File: src/rtl/snake_game_sequencer.sv
// Snake game-state sequencer: key edge detect, game FSM,
// step pacing and a small direction request queue.
module snake_game_sequencer #(
  parameter int STEP_DIV = 1,
  parameter int QDEPTH   = 2
) (
  input  logic       CLK40HZ,
  input  logic       RESET_N,
  input  logic       ESC,
  input  logic       S,
  input  logic       P,
  input  logic       R,
  input  logic       UP,
  input  logic       DOWN,
  input  logic       LEFT,
  input  logic       RIGHT,
  input  logic       HIT,
  output logic       MOVE_EN,
  output logic       START_LOAD,
  output logic [1:0] DIR,
  output logic [2:0] STATE,
  output logic [2:0] GAME_DONEX,
  output logic [1:0] QCOUNT
);

  localparam logic [2:0] ST_IDLE  = 3'd0;
  localparam logic [2:0] ST_RUN   = 3'd1;
  localparam logic [2:0] ST_PAUSE = 3'd2;
  localparam logic [2:0] ST_HIT   = 3'd3;
  localparam logic [2:0] ST_DONE  = 3'd4;

  localparam int DW = (STEP_DIV > 1) ? $clog2(STEP_DIV) : 1;
  localparam logic [DW-1:0] DIV_TC = DW'(STEP_DIV - 1);
  localparam logic [1:0] QMAX = 2'(QDEPTH);

  logic [7:0] key_now;
  logic [7:0] key_q;
  logic [7:0] ev;
  logic       esc_ev;
  logic       s_ev;
  logic       p_ev;
  logic       r_ev;
  logic       up_ev;
  logic       dn_ev;
  logic       lf_ev;
  logic       rt_ev;

  logic [2:0] state_q;
  logic [2:0] state_d;
  logic       run_stay;

  logic [DW-1:0] div_q;
  logic [DW-1:0] div_d;
  logic          move_en_q;
  logic          move_en_d;
  logic          start_load_q;
  logic          start_load_d;
  logic [1:0]    dir_q;
  logic [1:0]    dir_d;
  logic [1:0]    cnt_q;
  logic [1:0]    cnt_d;
  logic [1:0]    q_q [4];
  logic [1:0]    q_d [4];

  logic       tc;
  logic       has_req;
  logic [1:0] req;
  logic [1:0] ref_dir;
  logic       full;
  logic       pop;
  logic       push;

  assign key_now = {ESC, S, P, R, UP, DOWN, LEFT, RIGHT};
  assign ev      = key_now & ~key_q;
  assign esc_ev  = ev[7];
  assign s_ev    = ev[6];
  assign p_ev    = ev[5];
  assign r_ev    = ev[4];
  assign up_ev   = ev[3];
  assign dn_ev   = ev[2];
  assign lf_ev   = ev[1];
  assign rt_ev   = ev[0];

  // Key history; preset high so keys held through reset stay silent
  always_ff @(posedge CLK40HZ or negedge RESET_N) begin
    if (!RESET_N) key_q <= '1;
    else          key_q <= key_now;
  end

  // Game state register
  always_ff @(posedge CLK40HZ or negedge RESET_N) begin
    if (!RESET_N) state_q <= ST_IDLE;
    else          state_q <= state_d;
  end

  // Next state: ESC > S > HIT > P > R
  always_comb begin
    state_d = state_q;
    if (esc_ev) begin
      state_d = ST_DONE;
    end else if (s_ev) begin
      state_d = ST_RUN;
    end else begin
      case (state_q)
        ST_RUN: begin
          if (HIT)       state_d = ST_HIT;
          else if (p_ev) state_d = ST_PAUSE;
        end
        ST_PAUSE: begin
          if (r_ev) state_d = ST_RUN;
        end
        default: state_d = state_q;
      endcase
    end
  end

  // Run continues this cycle with no restart or exit
  assign run_stay = (state_q == ST_RUN) && (state_d == ST_RUN) && !s_ev;

  assign tc   = (div_q == DIV_TC);
  assign full = (cnt_q == QMAX);
  assign pop  = run_stay && tc && (cnt_q != 2'd0);

  assign has_req = run_stay && (up_ev || dn_ev || lf_ev || rt_ev);
  assign req     = up_ev ? 2'b11 :
                   dn_ev ? 2'b01 :
                   lf_ev ? 2'b10 : 2'b00;
  assign ref_dir = (cnt_q != 2'd0) ? q_q[cnt_q - 2'd1] : dir_q;

  assign push = has_req
             && (req != ref_dir)
             && (req != (ref_dir ^ 2'b10))
             && (!full || pop);

  // Output/datapath next values: pacing, restart, queue
  always_comb begin
    div_d        = div_q;
    move_en_d    = 1'b0;
    start_load_d = 1'b0;
    dir_d        = dir_q;
    cnt_d        = cnt_q;
    for (int i = 0; i < 4; i++) q_d[i] = q_q[i];
    if (s_ev && !esc_ev) begin
      start_load_d = 1'b1;
      dir_d        = 2'b00;
      cnt_d        = 2'd0;
      div_d        = '0;
    end else if (state_d == ST_HIT || state_d == ST_DONE) begin
      cnt_d = 2'd0;
    end else if (run_stay) begin
      div_d     = tc ? '0 : div_q + 1'b1;
      move_en_d = tc;
      if (pop) begin
        dir_d = q_q[0];
        for (int i = 0; i < 3; i++) q_d[i] = q_q[i+1];
        q_d[3] = 2'b00;
      end
      if (push) begin
        q_d[pop ? cnt_q - 2'd1 : cnt_q] = req;
      end
      case ({push, pop})
        2'b10:   cnt_d = cnt_q + 2'd1;
        2'b01:   cnt_d = cnt_q - 2'd1;
        default: cnt_d = cnt_q;
      endcase
    end
  end

  // Registered outputs, divider and queue storage
  always_ff @(posedge CLK40HZ or negedge RESET_N) begin
    if (!RESET_N) begin
      div_q        <= '0;
      move_en_q    <= 1'b0;
      start_load_q <= 1'b0;
      dir_q        <= 2'b00;
      cnt_q        <= 2'd0;
      for (int i = 0; i < 4; i++) q_q[i] <= 2'b00;
    end else begin
      div_q        <= div_d;
      move_en_q    <= move_en_d;
      start_load_q <= start_load_d;
      dir_q        <= dir_d;
      cnt_q        <= cnt_d;
      for (int i = 0; i < 4; i++) q_q[i] <= q_d[i];
    end
  end

  assign MOVE_EN    = move_en_q;
  assign START_LOAD = start_load_q;
  assign DIR        = dir_q;
  assign STATE      = state_q;
  assign QCOUNT     = cnt_q;
  assign GAME_DONEX = {state_q == ST_PAUSE,
                       state_q == ST_DONE,
                       state_q == ST_HIT};

endmodule

File: config.mk
export PLATFORM = asap7
export DESIGN_NAME = snake_game_sequencer
export DESIGN_NICKNAME = d
export VERILOG_FILES = /design/src/rtl/snake_game_sequencer.sv
export SDC_FILE = /design/constraint.sdc
export NUM_CORES = 1
export LEC_CHECK = 0
export BUFFER_PORTS_ARGS = -buffer_cell BUFx4_ASAP7_75t_R
export CORE_ASPECT_RATIO = 1.5
export CORE_MARGIN = 1
export CORE_UTILIZATION = 30
export CORNER = WC
export DETAILED_ROUTE_END_ITERATION = 12
export HOLD_SLACK_MARGIN = 6.0
export SYNTH_ARGS = -nofsm -noshare
export SYNTH_HDL_FRONTEND = slang
export SYNTH_SLANG_ARGS = --single-unit
File: constraint.sdc
# times in ps, capacitances in fF
create_clock -name CLK40HZ -period 460 [get_ports CLK40HZ]
set_clock_uncertainty 10 [all_clocks]
set_input_delay 0 -clock CLK40HZ [delete_from_list [all_inputs] [get_ports CLK40HZ]]
set_output_delay 0 -clock CLK40HZ [all_outputs]
set_load 10 [all_outputs]
### Word level (Yosys, flattened, before mapping)

Index checks and enable logic that the tools add are counted.

* register bits: 26
* input bits: 11
* output and inout port bits: 12
* logic and storage cells: 103

* multiplexer cells: 38
* equal/unequal tests: 13
* bitwise gates (word level): 8
* add/subtract/negate cells: 3
* magnitude comparators: 3
* reductions and logical operators: 27

Operators with widths (count)
* 8-bit 2-to-1 mux: 5
* 2-bit 2-to-1 mux: 15
* 3-bit 2-to-1 mux: 5
* 1-bit logical AND: 10
* 3-bit by 2-bit == test with 1-bit output (second input constant): 3
* 8-bit bitwise AND: 1
* 8-bit bitwise mux: 1
* 1-bit 2-to-1 mux: 8
* 8-bit NOT: 1
* 3-bit by 1-bit == test with 1-bit output (second input constant): 2
* 3-bit == test (second input constant): 2
* 3-bit greater-or-equal comparator (second input constant): 2
* 2-bit NOT with 3-bit output: 2
* 3-bit case mux with 2 select lines: 1
* 3-bit AND reduction: 2
* 2-bit nonzero test: 3
* 1-bit logical OR: 5
* 2-bit binary-select mux with 2-bit select: 1
* 2-bit demux with 2-bit select: 1
* 2-bit == test (second input constant): 2
* 2-bit inequality test: 2
* 1-bit NOT: 4
* 2-bit case mux with 2 select lines: 1
* 2-bit AND reduction: 2
* other kinds (9): 11

### Longest topological paths before layout

Gate-level depths: netlist of the first run.

* word-level depth: 20
* depth in mapped cells: 7
* gate-level depth less buffers: 6

### Least setup slack after synthesis of the first run

OpenSTA, ideal clock, no wires.

* path kind: flip-flop to flip-flop
* start point: register state_q[0], in the netlist STATE[0]
* end point: register cnt_q[1], in the netlist QCOUNT[1]
* library setup time: 36.9 ps
* data arrival time: 408.3 ps
* setup slack: 4.8 ps
* cell stages (with the launch flop): 8
* clock period less this slack: 455.2 ps
* buffers on the path: 1
* data required time: 413.1 ps
* cell sequence: DFFASRHQNx1 -> BUFx3 -> INVx1 -> AND2x2 -> AND5x1 -> AND3x2 -> NAND2x1 -> AOI21x1

* cells in the longest elaborated chain, start to end: 17
* elaborated cells between the ends (all ways): 30
* classes of those cells: eq/ne (7); mux (10); reduce/logical (13)

RTL lines
* start, declared: line 48 `logic [2:0] state_q;`
* start signal, assigned: line 93 `else state_q <= state_d;`
* 3-bit 2-to-1 mux: line 107 `else if (p_ev) state_d = ST_PAUSE;`
* 3-bit 2-to-1 mux: line 106 `if (HIT) state_d = ST_HIT;`
* 3-bit case mux with 2 select lines: line 104 `case (state_q)`
* 3-bit 2-to-1 mux: line 101 `end else if (s_ev) begin`
* 3-bit 2-to-1 mux: line 99 `if (esc_ev) begin`
* 3-bit by 1-bit == test with 1-bit output: line 118 `assign run_stay = (state_q == ST_RUN) && (state_d == ST_RUN) && !s_ev;`
* 1-bit logical AND (2 in a row): line 118
* 1-bit logical AND, on equally long branches: line 124, 122
* 1-bit logical AND, on equally long branches: line 131, 122
* 1-bit logical AND or 1-bit logical OR (tied branches): line 132, 133
* 1-bit logical AND: line 133 `&& (!full || pop);`
* 2-bit by 1-bit == test with 1-bit output or 2-bit == test (tied branches): line 161 `case ({push, pop})`
* 2-bit case mux with 2 select lines: line 161
* 2-bit 2-to-1 mux: line 150 `end else if (run_stay) begin`
* 2-bit 2-to-1 mux: line 148 `end else if (state_d == ST_HIT || state_d == ST_DONE) begin`
* 2-bit 2-to-1 mux: line 143 `if (s_ev && !esc_ev) begin`
* end signal, assigned: line 183 `cnt_q <= cnt_d;`
* end, declared: line 60 `logic [1:0] cnt_q;`

Parallel ways exist; a longest one is shown, timed or not. The select of a mux whose other input is x is not followed.
A chain may end at the register's enable or synchronous reset.

### Worst setup path after layout of the first run

* start point: register state_q[2], in the netlist STATE[2]
* end point: register q_q[3] in the netlist's numbering

* cells in the longest elaborated chain, start to end: 18
* elaborated cells between the ends (all ways): 36
* classes of those cells: order compare (2); eq/ne (5); mux (15); bitwise (2); reduce/logical (12)

RTL lines
* 3-bit 2-to-1 mux: line 107
* 3-bit 2-to-1 mux: line 106
* 3-bit case mux with 2 select lines: line 104
* 3-bit 2-to-1 mux: line 101
* 3-bit 2-to-1 mux: line 99
* 3-bit by 1-bit == test with 1-bit output: line 118
* 1-bit logical AND (2 in a row): line 118
* 1-bit logical AND (2 in a row): line 122 `assign pop = run_stay && tc && (cnt_q != 2'd0);`
* 2-bit 2-to-1 mux: line 159 `q_d[pop ? cnt_q - 2'd1 : cnt_q] = req;`
* 2-bit NOT with 3-bit output: line 159
* 3-bit greater-or-equal comparator (implied by the code) or 3-bit by 1-bit < comparator with 1-bit output (tied branches): line 159
* 1-bit logical AND (implied by the code): line 159
* 2-bit 2-to-1 mux: line 159
* 2-bit demux with 2-bit select: line 159
* 8-bit bitwise mux: line 159
* 8-bit 2-to-1 mux: line 158 `if (push) begin`
* end, declared: line 62 `logic [1:0] q_q [4];`

Parallel ways exist; a longest one is shown, timed or not. The select of a mux whose other input is x is not followed.

==> impl_metrics.env, run 1 <==
export IMPL_outcome="finished, final reports clean"
export IMPL_path_class="reg -> reg"
export IMPL_min_period_ps=446
export IMPL_critPathMaxFanout=6
export IMPL_min_path_type="in -> async"
export IMPL_via_count=1540
export IMPL_coreArea_um2=66.9
export IMPL_die_w_um=8.76
export IMPL_place_detailed_hpwl_um=312
export IMPL_diodes=0
export IMPL_cp_data_arrival_time_ps=488
export IMPL_ioPinCount=23
export IMPL_cts_made_buffers=3
export IMPL_gp_congestion=0.499
export IMPL_cts_sinks=25
export IMPL_grt_max_degree=26
export IMPL_dr_pass1_iters=2
export IMPL_p_leak_nw=300
export IMPL_p_comb_share_pct=37.4
export IMPL_synth_warnings=1
export IMPL_netlist_instances=133
export IMPL_maxSlewViolCount=0
export IMPL_async_reset_ff_share_pct=100
export IMPL_place_area_um2=25.9
export IMPL_maxSlewHeadroom_pct=38.8
export IMPL_power_share_clock_pct=17.1
export IMPL_cp_buffers_inverters=1
export IMPL_avgSynthCellArea_um2=0.155
export IMPL_peakVddDrop_mv=1.12
export IMPL_drt_wl_total_um=403
export IMPL_crit_top_cell="OAI21x1"
export IMPL_cts_root_buffer="BUFx2"
export IMPL_ant_nets=0
export IMPL_fin_nets=235
export IMPL_vias_per_cell=5.19
export IMPL_setup_viol=0
export IMPL_start_util_pct=30.8
export IMPL_overflow=0
export IMPL_initialDrtViolationCount=27
export IMPL_clock_latency_ps=74
export IMPL_layout_commonest_cell="BUFx2"
export IMPL_worst_pin_slew_ps=196
export IMPL_drive_gt1_share_pct=43.9
export IMPL_max_freq_ghz=2.24
export IMPL_switching_share_pct=36.5
export IMPL_clk_pin_slew_ps=63
export IMPL_final_area_um2=28.9
export IMPL_cts_resized=0
export IMPL_drv_cap=0
export IMPL_cp_end_kind="flip-flop"
export IMPL_synth_area_um2=20.6
export IMPL_cts_tree="done"
export IMPL_grt_setup_unrepaired="false"
export IMPL_grt_pass1_vias=1579
export IMPL_h_tree_depth=1
export IMPL_start_kind="flip-flop"
export IMPL_power_internal_w=0.0000799
export IMPL_ys_seq_area_share_pct=46.1
export IMPL_crit_chain="BUFx2 > NAND2x1 > NOR2x1 > OAI21x1 > OR5x2 > AO221x1 > OAI21x1"
export IMPL_cpPeakStageDelay_ps=111
export IMPL_layout_common_cells="BUFx2, DFFASRHQNx1, TIEHIx1"
export IMPL_post_cts_setup_buffer_count=0
export IMPL_cp_slowest_cell="DFFASRHQNx1"
export IMPL_required_ps=502
export IMPL_cts_hold_buf=38
export IMPL_finalSetupTns_ps=0
export IMPL_pwr_share_seq_pct=45.5
export IMPL_hold_slack_ps=9.57
export IMPL_yosysUniqueCellTypes=36
export IMPL_path_delay_family="simple AND/OR/NAND/NOR gates"
export IMPL_rows=37
export IMPL_nFillCells=354
export IMPL_period_share_pct=97.0
export IMPL_yosys_register_bits=25
export IMPL_grtUsageTotal_pct=4.94
export IMPL_syn2layout_area_growth_pct=40.7
export IMPL_drc=0
export IMPL_io_buffers=22
export IMPL_dieArea_um2=106
export IMPL_die_h_um=12.1
export IMPL_grt_pass1_wl_um=682
export IMPL_ys_flop_type="DFFASRHQNx1"
export IMPL_avgRoutedWirePerCell_um=1.36
export IMPL_p_per_area_mw_per_mm2=4370
export IMPL_cts_max_path_buffers=2
export IMPL_p_switching_w=0.0000462
export IMPL_hold_viol_final=0
## worst register-to-register path, stage delays in order (launching register included)
cell and delay (ps):
DFFASRHQNx1 111, BUFx2 51, NAND2x1 28, NOR2x1 25, OAI21x1 21, OR5x2 106
AO221x1 59, OAI21x1 14
## cell type report
| cell class | count | area [um^2] | share of cell area, % |
|---|---|---|---|
| clock buffers | 4 | 0.292 | 1.01 |
| inverters | 17 | 0.846 | 2.92 |
| multi-input cells | 84 | 9.39 | 32.4 |
| flip-flops and latches | 25 | 9.48 | 32.7 |
| well taps | 74 | 2.16 | 7.46 |
| tie cells | 25 | 1.09 | 3.78 |
| repair buffers | 68 | 5.69 | 19.6 |
## per-layer routing
| layer | global-route usage [%] | part of all wire (%) | wire length [um] | vias to the layer above |
|---|---|---|---|---|
| M4 | 0.773 | 3.2 | 13 | 19 |
| M6 | 0 | 0 | 0 | 0 |
| M5 | 2.21 | 5.0 | 20 | 0 |
| M3 | 11.9 | 58 | 234 | 44 |
| M7 | 0 | 0 | 0 | - |
| M1 | - | - | - | 616 |
| M2 | 8.90 | 33 | 135 | 861 |
## final timing paths
| kind | start | to | slack (ps) | cells past startpoint |
|---|---|---|---|---|
| max | STATE[2]$_DFF_PN0_ | q_q[3]$_DFFE_PN0P_ | 14 | 7 |
| min | RESET_N | START_LOAD$_DFF_PN0_ | 10 | 4 |
| max reg2reg | STATE[2]$_DFF_PN0_ | q_q[3]$_DFFE_PN0P_ | 14 | 7 |
| min reg2reg | q_q[7]$_DFFE_PN0P_ | DIR[1]$_DFFE_PN0P_ | 70 | 1 |
| max in group asynchronous | RESET_N | key_q[4]$_DFF_PN1_ | 325 | 4 |
| min in group CLK40HZ | HIT | MOVE_EN$_DFF_PN0_ | 12 | 5 |
## flip-flops by register name, indices dropped and copies added, names as in the netlist
signal	count
MOVE_EN	1
STATE	3
QCOUNT	2
key_q	8
DIR	2
START_LOAD	1
q_q	8
## cells in the mapped netlist, types with 2 or more instances
cell,n,area [um^2]
DFFASRHQNx1,25,9.48
INVx1,16,0.700
NAND2x1,10,0.875
NOR2x1,10,0.875
OAI21x1,8,0.933
AND2x2,6,0.525
OR3x1,6,0.525
AO21x1,4,0.350
AO22x1,4,0.525
OA211x2,4,0.467
AND3x1,3,0.262
AO31x2,3,0.700
AO32x1,3,0.350
BUFx3,3,0.262
AND5x1,2,0.233
AO21x2,2,0.204
AOI21x1,2,0.233
BUFx6f,2,0.292
OR2x2,2,0.175
OR4x2,2,0.233
## per-stage QoR
stage	std cells	total power [W]	setup WS [ps]	util (%)
after floorplan	157	0.0000927	4.78	-
after global placement	255	0.000102	20.3	38.7
after detailed placement	255	0.000102	16.5	38.7
after CTS	297	0.000128	14.3	43.3
after global routing	297	0.000132	2.16	43.3
final	297	0.000126	13.7	43.3
## power groups by stage
stage	combinational (W)	clock [W]	sequential (W)
after floorplan	0.0000360	0	0.0000567
after global placement	0.0000432	0	0.0000587
after detailed placement	0.0000433	0	0.0000586
after CTS	0.0000475	0.0000225	0.0000575
after global routing	0.0000496	0.0000240	0.0000581
final	0.0000473	0.0000216	0.0000575
## logic make-up (layout without fill, tap and decap cells)
group	after synthesis	after routing	synth area share [%]
buffers and inverters	23	89	8.08
and+or+nand+nor	50	50	24.4
AOI/OAI and AO/OA	34	34	21.3
other	1	25	0.213
DFF	25	25	46.1
No activity file was read; power rests on OpenSTA's default activity.
==> run 2: changes to the inputs <==
--- a/config.mk
+++ b/config.mk
@@ -5,11 +5,13 @@
 export SDC_FILE = /design/constraint.sdc
 export NUM_CORES = 1
 export LEC_CHECK = 0
-export BUFFER_PORTS_ARGS = -buffer_cell BUFx4_ASAP7_75t_R
+export ABC_AREA = 1
+export BUFFER_PORTS_ARGS = -buffer_cell BUFx2_ASAP7_75t_R
 export CORE_ASPECT_RATIO = 1.5
 export CORE_MARGIN = 1
 export CORE_UTILIZATION = 30
 export CORNER = WC
+export CTS_CLUSTER_SIZE = 10
 export DETAILED_ROUTE_END_ITERATION = 12
 export HOLD_SLACK_MARGIN = 6.0
 export SYNTH_ARGS = -nofsm -noshare
==> run 2 against run 1 <==
The run now ends with setup timing unresolved. Count of clock-buffer cells in the layout stayed put. Sequential power up 13%. Synthesized cell count is 11% higher. Final area rose by 14%. First-iteration DRC count rose by 78%. Setup slack lost 16 ps. Utilization rose by 2.6 points. Via count rose by 5.9%. Non-clock buffer count up 23. Fmax is 3.5% lower. Sequential cell count is the same. Largest cell class is now multi-input combinational cells.
==> impl_metrics.env, run 2 <==
export IMPL_die_h_um=12.6
export IMPL_dieArea_um2=114
export IMPL_critPathMaxFanout=5
export IMPL_grtUsageTotal_pct=5.10
export IMPL_hold_path_cell_count=5
export IMPL_cts_made_buffers=3
export IMPL_wl_m2_um=142
export IMPL_maxSlewViolCount=0
export IMPL_synth_most_common_cell="DFFASRHQNx1"
export IMPL_avgSynthCellArea_um2=0.153
export IMPL_synthXorXnorAreaFrac_pct=0
export IMPL_cp_end_kind="flip-flop"
export IMPL_p_switching_w=0.0000769
export IMPL_hold_viol_final=0
export IMPL_min_period_ps=463
export IMPL_r2r_start="QCOUNT[0]$_DFFE_PN0P_"
export IMPL_grt_pass1_wl_um=739
export IMPL_synth_top_area_share_pct=42.2
export IMPL_max_freq_ghz=2.16
export IMPL_p_per_area_mw_per_mm2=5290
export IMPL_startpoint="QCOUNT[0]$_DFFE_PN0P_"
export IMPL_setup_viol=1
export IMPL_worst_pin_slew_ps=187
export IMPL_path_class="reg -> reg"
export IMPL_fin_nets=275
export IMPL_power_share_clock_pct=12.5
export IMPL_diodes=0
export IMPL_coreArea_um2=72.0
export IMPL_grt_pass1_vias=1674
export IMPL_drv_cap=0
export IMPL_yosys_area_share_simple_pct=32.9
export IMPL_grt_setup_unrepaired="true"
export IMPL_io_buffers=22
export IMPL_drc=0
export IMPL_cts_max_path_buffers=2
export IMPL_async_reset_ff_share_pct=100
export IMPL_ant_nets=0
export IMPL_worst_r2r_path_depth=9
export IMPL_drive_gt1_share_pct=46.0
export IMPL_via_count=1631
export IMPL_cpPeakStageDelay_ps=136
export IMPL_initialDrtViolationCount=48
export IMPL_vias_per_cell=4.81
export IMPL_maxSlewHeadroom_pct=41.5
export IMPL_cts_tree="done"
export IMPL_rows=38
export IMPL_drt_wl_total_um=440
export IMPL_dr_pass1_iters=4
export IMPL_layout_common_cells="BUFx2, DFFASRHQNx1, TIEHIx1"
export IMPL_die_w_um=9.06
export IMPL_ys_flop_type="DFFASRHQNx1"
export IMPL_switching_share_pct=44.0
export IMPL_dr_wl_m4_um=29
export IMPL_place_detailed_hpwl_um=326
export IMPL_clk_pin_slew_ps=65
export IMPL_finalCoreUtilization_pct=45.9
export IMPL_yosys_register_bits=25
export IMPL_h_tree_depth=1
export IMPL_cp_data_arrival_time_ps=499
export IMPL_crit_chain="AND2x4 > AOI22x1 > INVx1 > OR3x1 > NAND2x2 > INVx3 > OAI21x1 > NAND2x1 > NAND3x1"
export IMPL_grt_max_degree=26
export IMPL_cts_sinks=25
export IMPL_synth_warnings=1
export IMPL_ys_top_cells_by_count="DFFASRHQNx1, INVx1, NAND2x1"
export IMPL_synthAdderAreaFrac_pct=0
export IMPL_top_layer="M5"
export IMPL_outcome="finished, violations left"
export IMPL_netlist_top_cells_area="DFFASRHQNx1, NAND3x1, NAND2x1"
export IMPL_gp_congestion=0.534
export IMPL_yosysUniqueCellTypes=28
export IMPL_violations="setup timing"
export IMPL_min_path_type="in -> reg"
export IMPL_peakVddDrop_mv=1.24
export IMPL_ioPinCount=23
export IMPL_cp_slowest_cell="DFFASRHQNx1"
export IMPL_start_kind="flip-flop"
export IMPL_power_total_w=0.000175
export IMPL_setup_slack_ps=-2.61
export IMPL_synth_top_area_cell="DFFASRHQNx1"
export IMPL_power_internal_w=0.0000976
export IMPL_start_util_pct=31.2
export IMPL_worstHoldStart="RIGHT"
export IMPL_layout_commonest_cell="BUFx2"
export IMPL_required_ps=497
export IMPL_p_leak_nw=325
export IMPL_syn2layout_area_growth_pct=47.4
export IMPL_period_share_pct=101
export IMPL_p_comb_share_pct=50.3
export IMPL_wl_m3_um=258
export IMPL_netlist_instances=147
export IMPL_ys_seq_area_share_pct=42.2
export IMPL_avgRoutedWirePerCell_um=1.30
export IMPL_pwr_share_seq_pct=37.2
export IMPL_synth_compound_area_share_pct=16.8
export IMPL_cts_root_buffer="BUFx2"
export IMPL_synth_comb_area_leader="simple AND/OR/NAND/NOR gates"
export IMPL_clock_latency_ps=75
export IMPL_synth_area_um2=22.4
export IMPL_overflow=0
## run 2: changes by cell type after synthesis, sizes merged, moves of 5 or more
cell,change
OR3,-5
INV,+9
NAND2,+9
AOI21,+11
NAND3,+13
## run 2: worst paths after layout
| check | end | slack (ps) |
|---|---|---|
| worst max register to register | q_q[7]$_DFFE_PN0P_ | -3 |
| max in group asynchronous | key_q[4]$_DFF_PN1_ | 318 |
| worst min-delay path | key_q[0]$_DFF_PN1_ | 11 |
| worst max-delay path | q_q[7]$_DFFE_PN0P_ | -3 |
| min in group asynchronous | DIR[0]$_DFFE_PN0P_ | 24 |
| worst min register to register | DIR[0]$_DFFE_PN0P_ | 72 |
## run 2: layout make-up
cell class | count | area, um^2
Timing Repair Buffer | 91 | 7.14
Clock buffer | 4 | 0.292
Tap cell | 76 | 2.22
Sequential cell | 25 | 9.48
Tie cell | 25 | 1.09
Inverter | 26 | 1.30
Fill cell | 394 | 39.0
Multi-Input combinational cell | 92 | 11.5
## run 2: cells by family after synthesis
family	Yosys count
flip-flops	25
other	1
AND/OR/NAND/NOR	60
AO/OA/AOI/OAI	32
buffers and inverters	29
## run 2: power groups by stage
stage	logic, W	registers (W)	clock network [W]
after global placement	0.0000796	0.0000667	0
final	0.0000880	0.0000650	0.0000219
after global routing	0.0000922	0.0000661	0.0000241
after floorplan	0.0000615	0.0000644	0
after detailed placement	0.0000802	0.0000665	0
after CTS	0.0000875	0.0000652	0.0000226
## run 2: timing repair
item | CTS | global route
resized for setup | 5 | 1
setup buffers | 3 | 0
pin swaps | 2 | 3
setup endpoints to repair | 8 | 11
hold buffers | 37 | 5
endpoints found under the hold margin | 38 | 5
cloned | 1 | 0
## run 2: worst max-delay path, delay by kind of cell (launching register included)
| kind | cells | cell delay, ps |
|---|---|---|
| AND/OR/NAND/NOR | 5 | 182 |
| flip-flops | 1 | 136 |
| buffers and inverters | 2 | 50 |
| AO/OA/AOI/OAI | 2 | 55 |
## run 2: routing by layer
layer | GRT usage [%] | vias up
M3 | 12.2 | 53
M6 | 0 | 0
M1 | - | 677
M2 | 9.11 | 891
M4 | 1.60 | 10
M7 | 0 | -
M5 | 1.44 | 0
## run 2: stage by stage
| stage | std cells | hold WS [ps] | TNS (ps) | setup WS, ps | cell area [um^2] |
|---|---|---|---|---|---|
| after global placement | 289 | -0.866 | -1.52 | -1.21 | 28.9 |
| after floorplan | 171 | -52.8 | -385 | -49.0 | 23.5 |
| final | 339 | 10.9 | -2.61 | -2.61 | 33.1 |
| after detailed placement | 289 | -0.781 | -0.849 | -0.849 | 28.9 |
| after CTS | 334 | 7.62 | 0 | 0.956 | 32.6 |
| after global routing | 339 | 9.32 | -170 | -21.0 | 33.1 |
==> run 3: changes to the inputs <==
--- a/config.mk
+++ b/config.mk
@@ -9,11 +9,13 @@
 export BUFFER_PORTS_ARGS = -buffer_cell BUFx2_ASAP7_75t_R
 export CORE_ASPECT_RATIO = 1.5
 export CORE_MARGIN = 1
-export CORE_UTILIZATION = 30
+export CORE_UTILIZATION = 57
 export CORNER = WC
 export CTS_CLUSTER_SIZE = 10
 export DETAILED_ROUTE_END_ITERATION = 12
 export HOLD_SLACK_MARGIN = 6.0
+export PLACE_DENSITY = 0.8
 export SYNTH_ARGS = -nofsm -noshare
 export SYNTH_HDL_FRONTEND = slang
 export SYNTH_SLANG_ARGS = --single-unit
+export TNS_END_PERCENT = 10
==> run 3 against run 2 <==
The flow still finishes with violations (setup timing). Sequential cell count stayed put. Critical path depth rose by 3. Global-route usage increased by 3.8 points. Clock power rose by 2%. Utilization is 38 points higher. Via count grew 6.2%. Routed wire length up 4.3%. Fmax is 1.2% lower. First-iteration DRC count is 42% lower. Final area shrank 2.7%. Critical path type unchanged. Largest power group unchanged.
==> impl_metrics.env, run 3 (synthesized netlist as in run 2, its figures left out) <==
export IMPL_dieArea_um2=69.0
export IMPL_overflow=0
export IMPL_io_buffers=22
export IMPL_violations="setup timing"
export IMPL_hold_viol_final=0
export IMPL_cp_data_arrival_time_ps=509
export IMPL_cts_tree="done"
export IMPL_gp_congestion=0.534
export IMPL_clock_latency_ps=77
export IMPL_grt_max_degree=26
export IMPL_cp_end_kind="flip-flop"
export IMPL_place_ws_ps=-11.2
export IMPL_maxSlewViolCount=0
export IMPL_cts_root_buffer="BUFx2"
export IMPL_die_h_um=9.68
export IMPL_busiest_layer="M3"
export IMPL_drive_gt1_share_pct=45.4
export IMPL_min_path_type="in -> reg"
export IMPL_die_w_um=7.12
export IMPL_required_ps=500
export IMPL_avgRoutedWirePerCell_um=1.45
export IMPL_setup_viol=8
export IMPL_peakVddDrop_mv=2.90
export IMPL_grtUsagem4_pct=1.82
export IMPL_critPathMaxFanout=8
export IMPL_grt_setup_unrepaired="true"
export IMPL_use_m3_pct=21.0
export IMPL_p_per_area_mw_per_mm2=5420
export IMPL_cts_max_path_buffers=2
export IMPL_start_util_pct=58.5
export IMPL_grt_pass1_vias=1738
export IMPL_fin_nets=272
export IMPL_coreArea_um2=38.4
export IMPL_place_detailed_hpwl_um=333
export IMPL_setup_slack_ps=-8.35
export IMPL_outcome="finished, violations left"
export IMPL_h_tree_depth=1
export IMPL_ioPinCount=23
export IMPL_nFillCells=162
export IMPL_diodes=0
export IMPL_drc=0
export IMPL_maxSlewHeadroom_pct=40.9
export IMPL_rows=28
export IMPL_via_count=1732
export IMPL_grtUsageTotal_pct=8.92
export IMPL_path_class="reg -> reg"
export IMPL_min_period_ps=468
export IMPL_finalCoreUtilization_pct=83.8
export IMPL_cts_made_buffers=3
export IMPL_cts_sinks=25
export IMPL_drv_cap=0
export IMPL_period_share_pct=102
export IMPL_initialDrtViolationCount=28
export IMPL_clk_pin_slew_ps=72
export IMPL_layout_commonest_cell="BUFx2"
export IMPL_vias_per_cell=5.48
export IMPL_layout_common_cells="BUFx2, DFFASRHQNx1, TIEHIx1"
export IMPL_ant_nets=0
export IMPL_max_freq_ghz=2.14
export IMPL_drt_wl_total_um=459
export IMPL_p_leak_nw=326
export IMPL_grt_use_m2_pct=17.2
export IMPL_dr_pass1_iters=2
export IMPL_grt_pass1_wl_um=777
export IMPL_worst_pin_slew_ps=189
export IMPL_syn2layout_area_growth_pct=43.3
export IMPL_start_kind="flip-flop"
-- run 3: cell count changes in the layout (fill, tap and decap cells not counted), moves of 2 or more --
cell,delta
NAND3x1,+2
BUFx2,-6
NAND3x2,-2
BUFx3,+3
-- run 3: area by class of cell --
type | instances | area [um^2] | area share (%)
flip-flops and latches | 25 | 9.48 | 29.5
multi-input cells | 92 | 11.5 | 35.7
inverters | 26 | 1.28 | 3.99
clock buffers | 3 | 0.219 | 0.680
well taps | 56 | 1.63 | 5.08
repair buffers | 88 | 6.90 | 21.4
clock inverters | 1 | 0.0875 | 0.272
tie cells | 25 | 1.09 | 3.40
-- run 3: path summary, 6_finish.rpt --
path | startpoint | endpoint | slack, ps | cells past startpoint
max | STATE[0]$_DFF_PN0_ | QCOUNT[0]$_DFFE_PN0P_ | -8 | 12
min | P | key_q[5]$_DFF_PN1_ | 9 | 5
max reg2reg | STATE[0]$_DFF_PN0_ | QCOUNT[0]$_DFFE_PN0P_ | -8 | 12
min reg2reg | q_q[7]$_DFFE_PN0P_ | DIR[1]$_DFFE_PN0P_ | 71 | 1
max in group asynchronous | RESET_N | key_q[0]$_DFF_PN1_ | 314 | 5
min in group asynchronous | RESET_N | START_LOAD$_DFF_PN0_ | 22 | 5
-- run 3: what timing repair did --
| item | CTS | global route |
|---|---|---|
| hold buffers | 37 | 0 |
| endpoints found under the setup margin | 10 | 12 |
| hold endpoints to repair | 39 | 0 |
| resized for setup | 4 | 3 |
| setup buffers | 4 | 1 |
| pin swaps | 4 | 5 |
-- run 3: power by group --
part           switching [W]  internal, W   total, W
Sequential        0.00000918    0.0000551  0.0000643
Clock              0.0000161   0.00000628  0.0000224
Combinational      0.0000529    0.0000345  0.0000877
Total              0.0000782    0.0000959   0.000174
-- run 3: metal layers --
metal / vias up / routed length [um] / part of all wire (%)
M1: 672 / - / -
M2: 962 / 136 / 30
M3: 81 / 276 / 60
M4: 17 / 32 / 7.0
M5: 0 / 14 / 3.1
M6: 0 / 0 / 0
M7: - / 0 / 0
-- run 3: critical path: stages, from the launching register on --
cell and delay (ps):
DFFASRHQNx1 139, INVx4 27, NAND3x2 24, INVx2 17
NAND2x1 15, NAND2x1 21, OAI21x1 27, NOR3x2 29
BUFx6f 37, OAI21x1 28, INVx1 26, AOI21x1 24
NOR2x2 16
-- run 3: per-stage QoR --
step                setup TNS (ps)  area (um^2)  hold WS [ps]  power [W]  instances
CTS                          -10.2         31.8          6.85   0.000173        315
global route                  -190         32.2          7.94   0.000180        316
finish                       -29.8         32.2          8.99   0.000174        316
global placement             -6.57         28.3         -1.27   0.000144        270
detailed placement           -68.7         28.3         -1.08   0.000145        270
floorplan                     -385         23.5         -52.8   0.000126        171
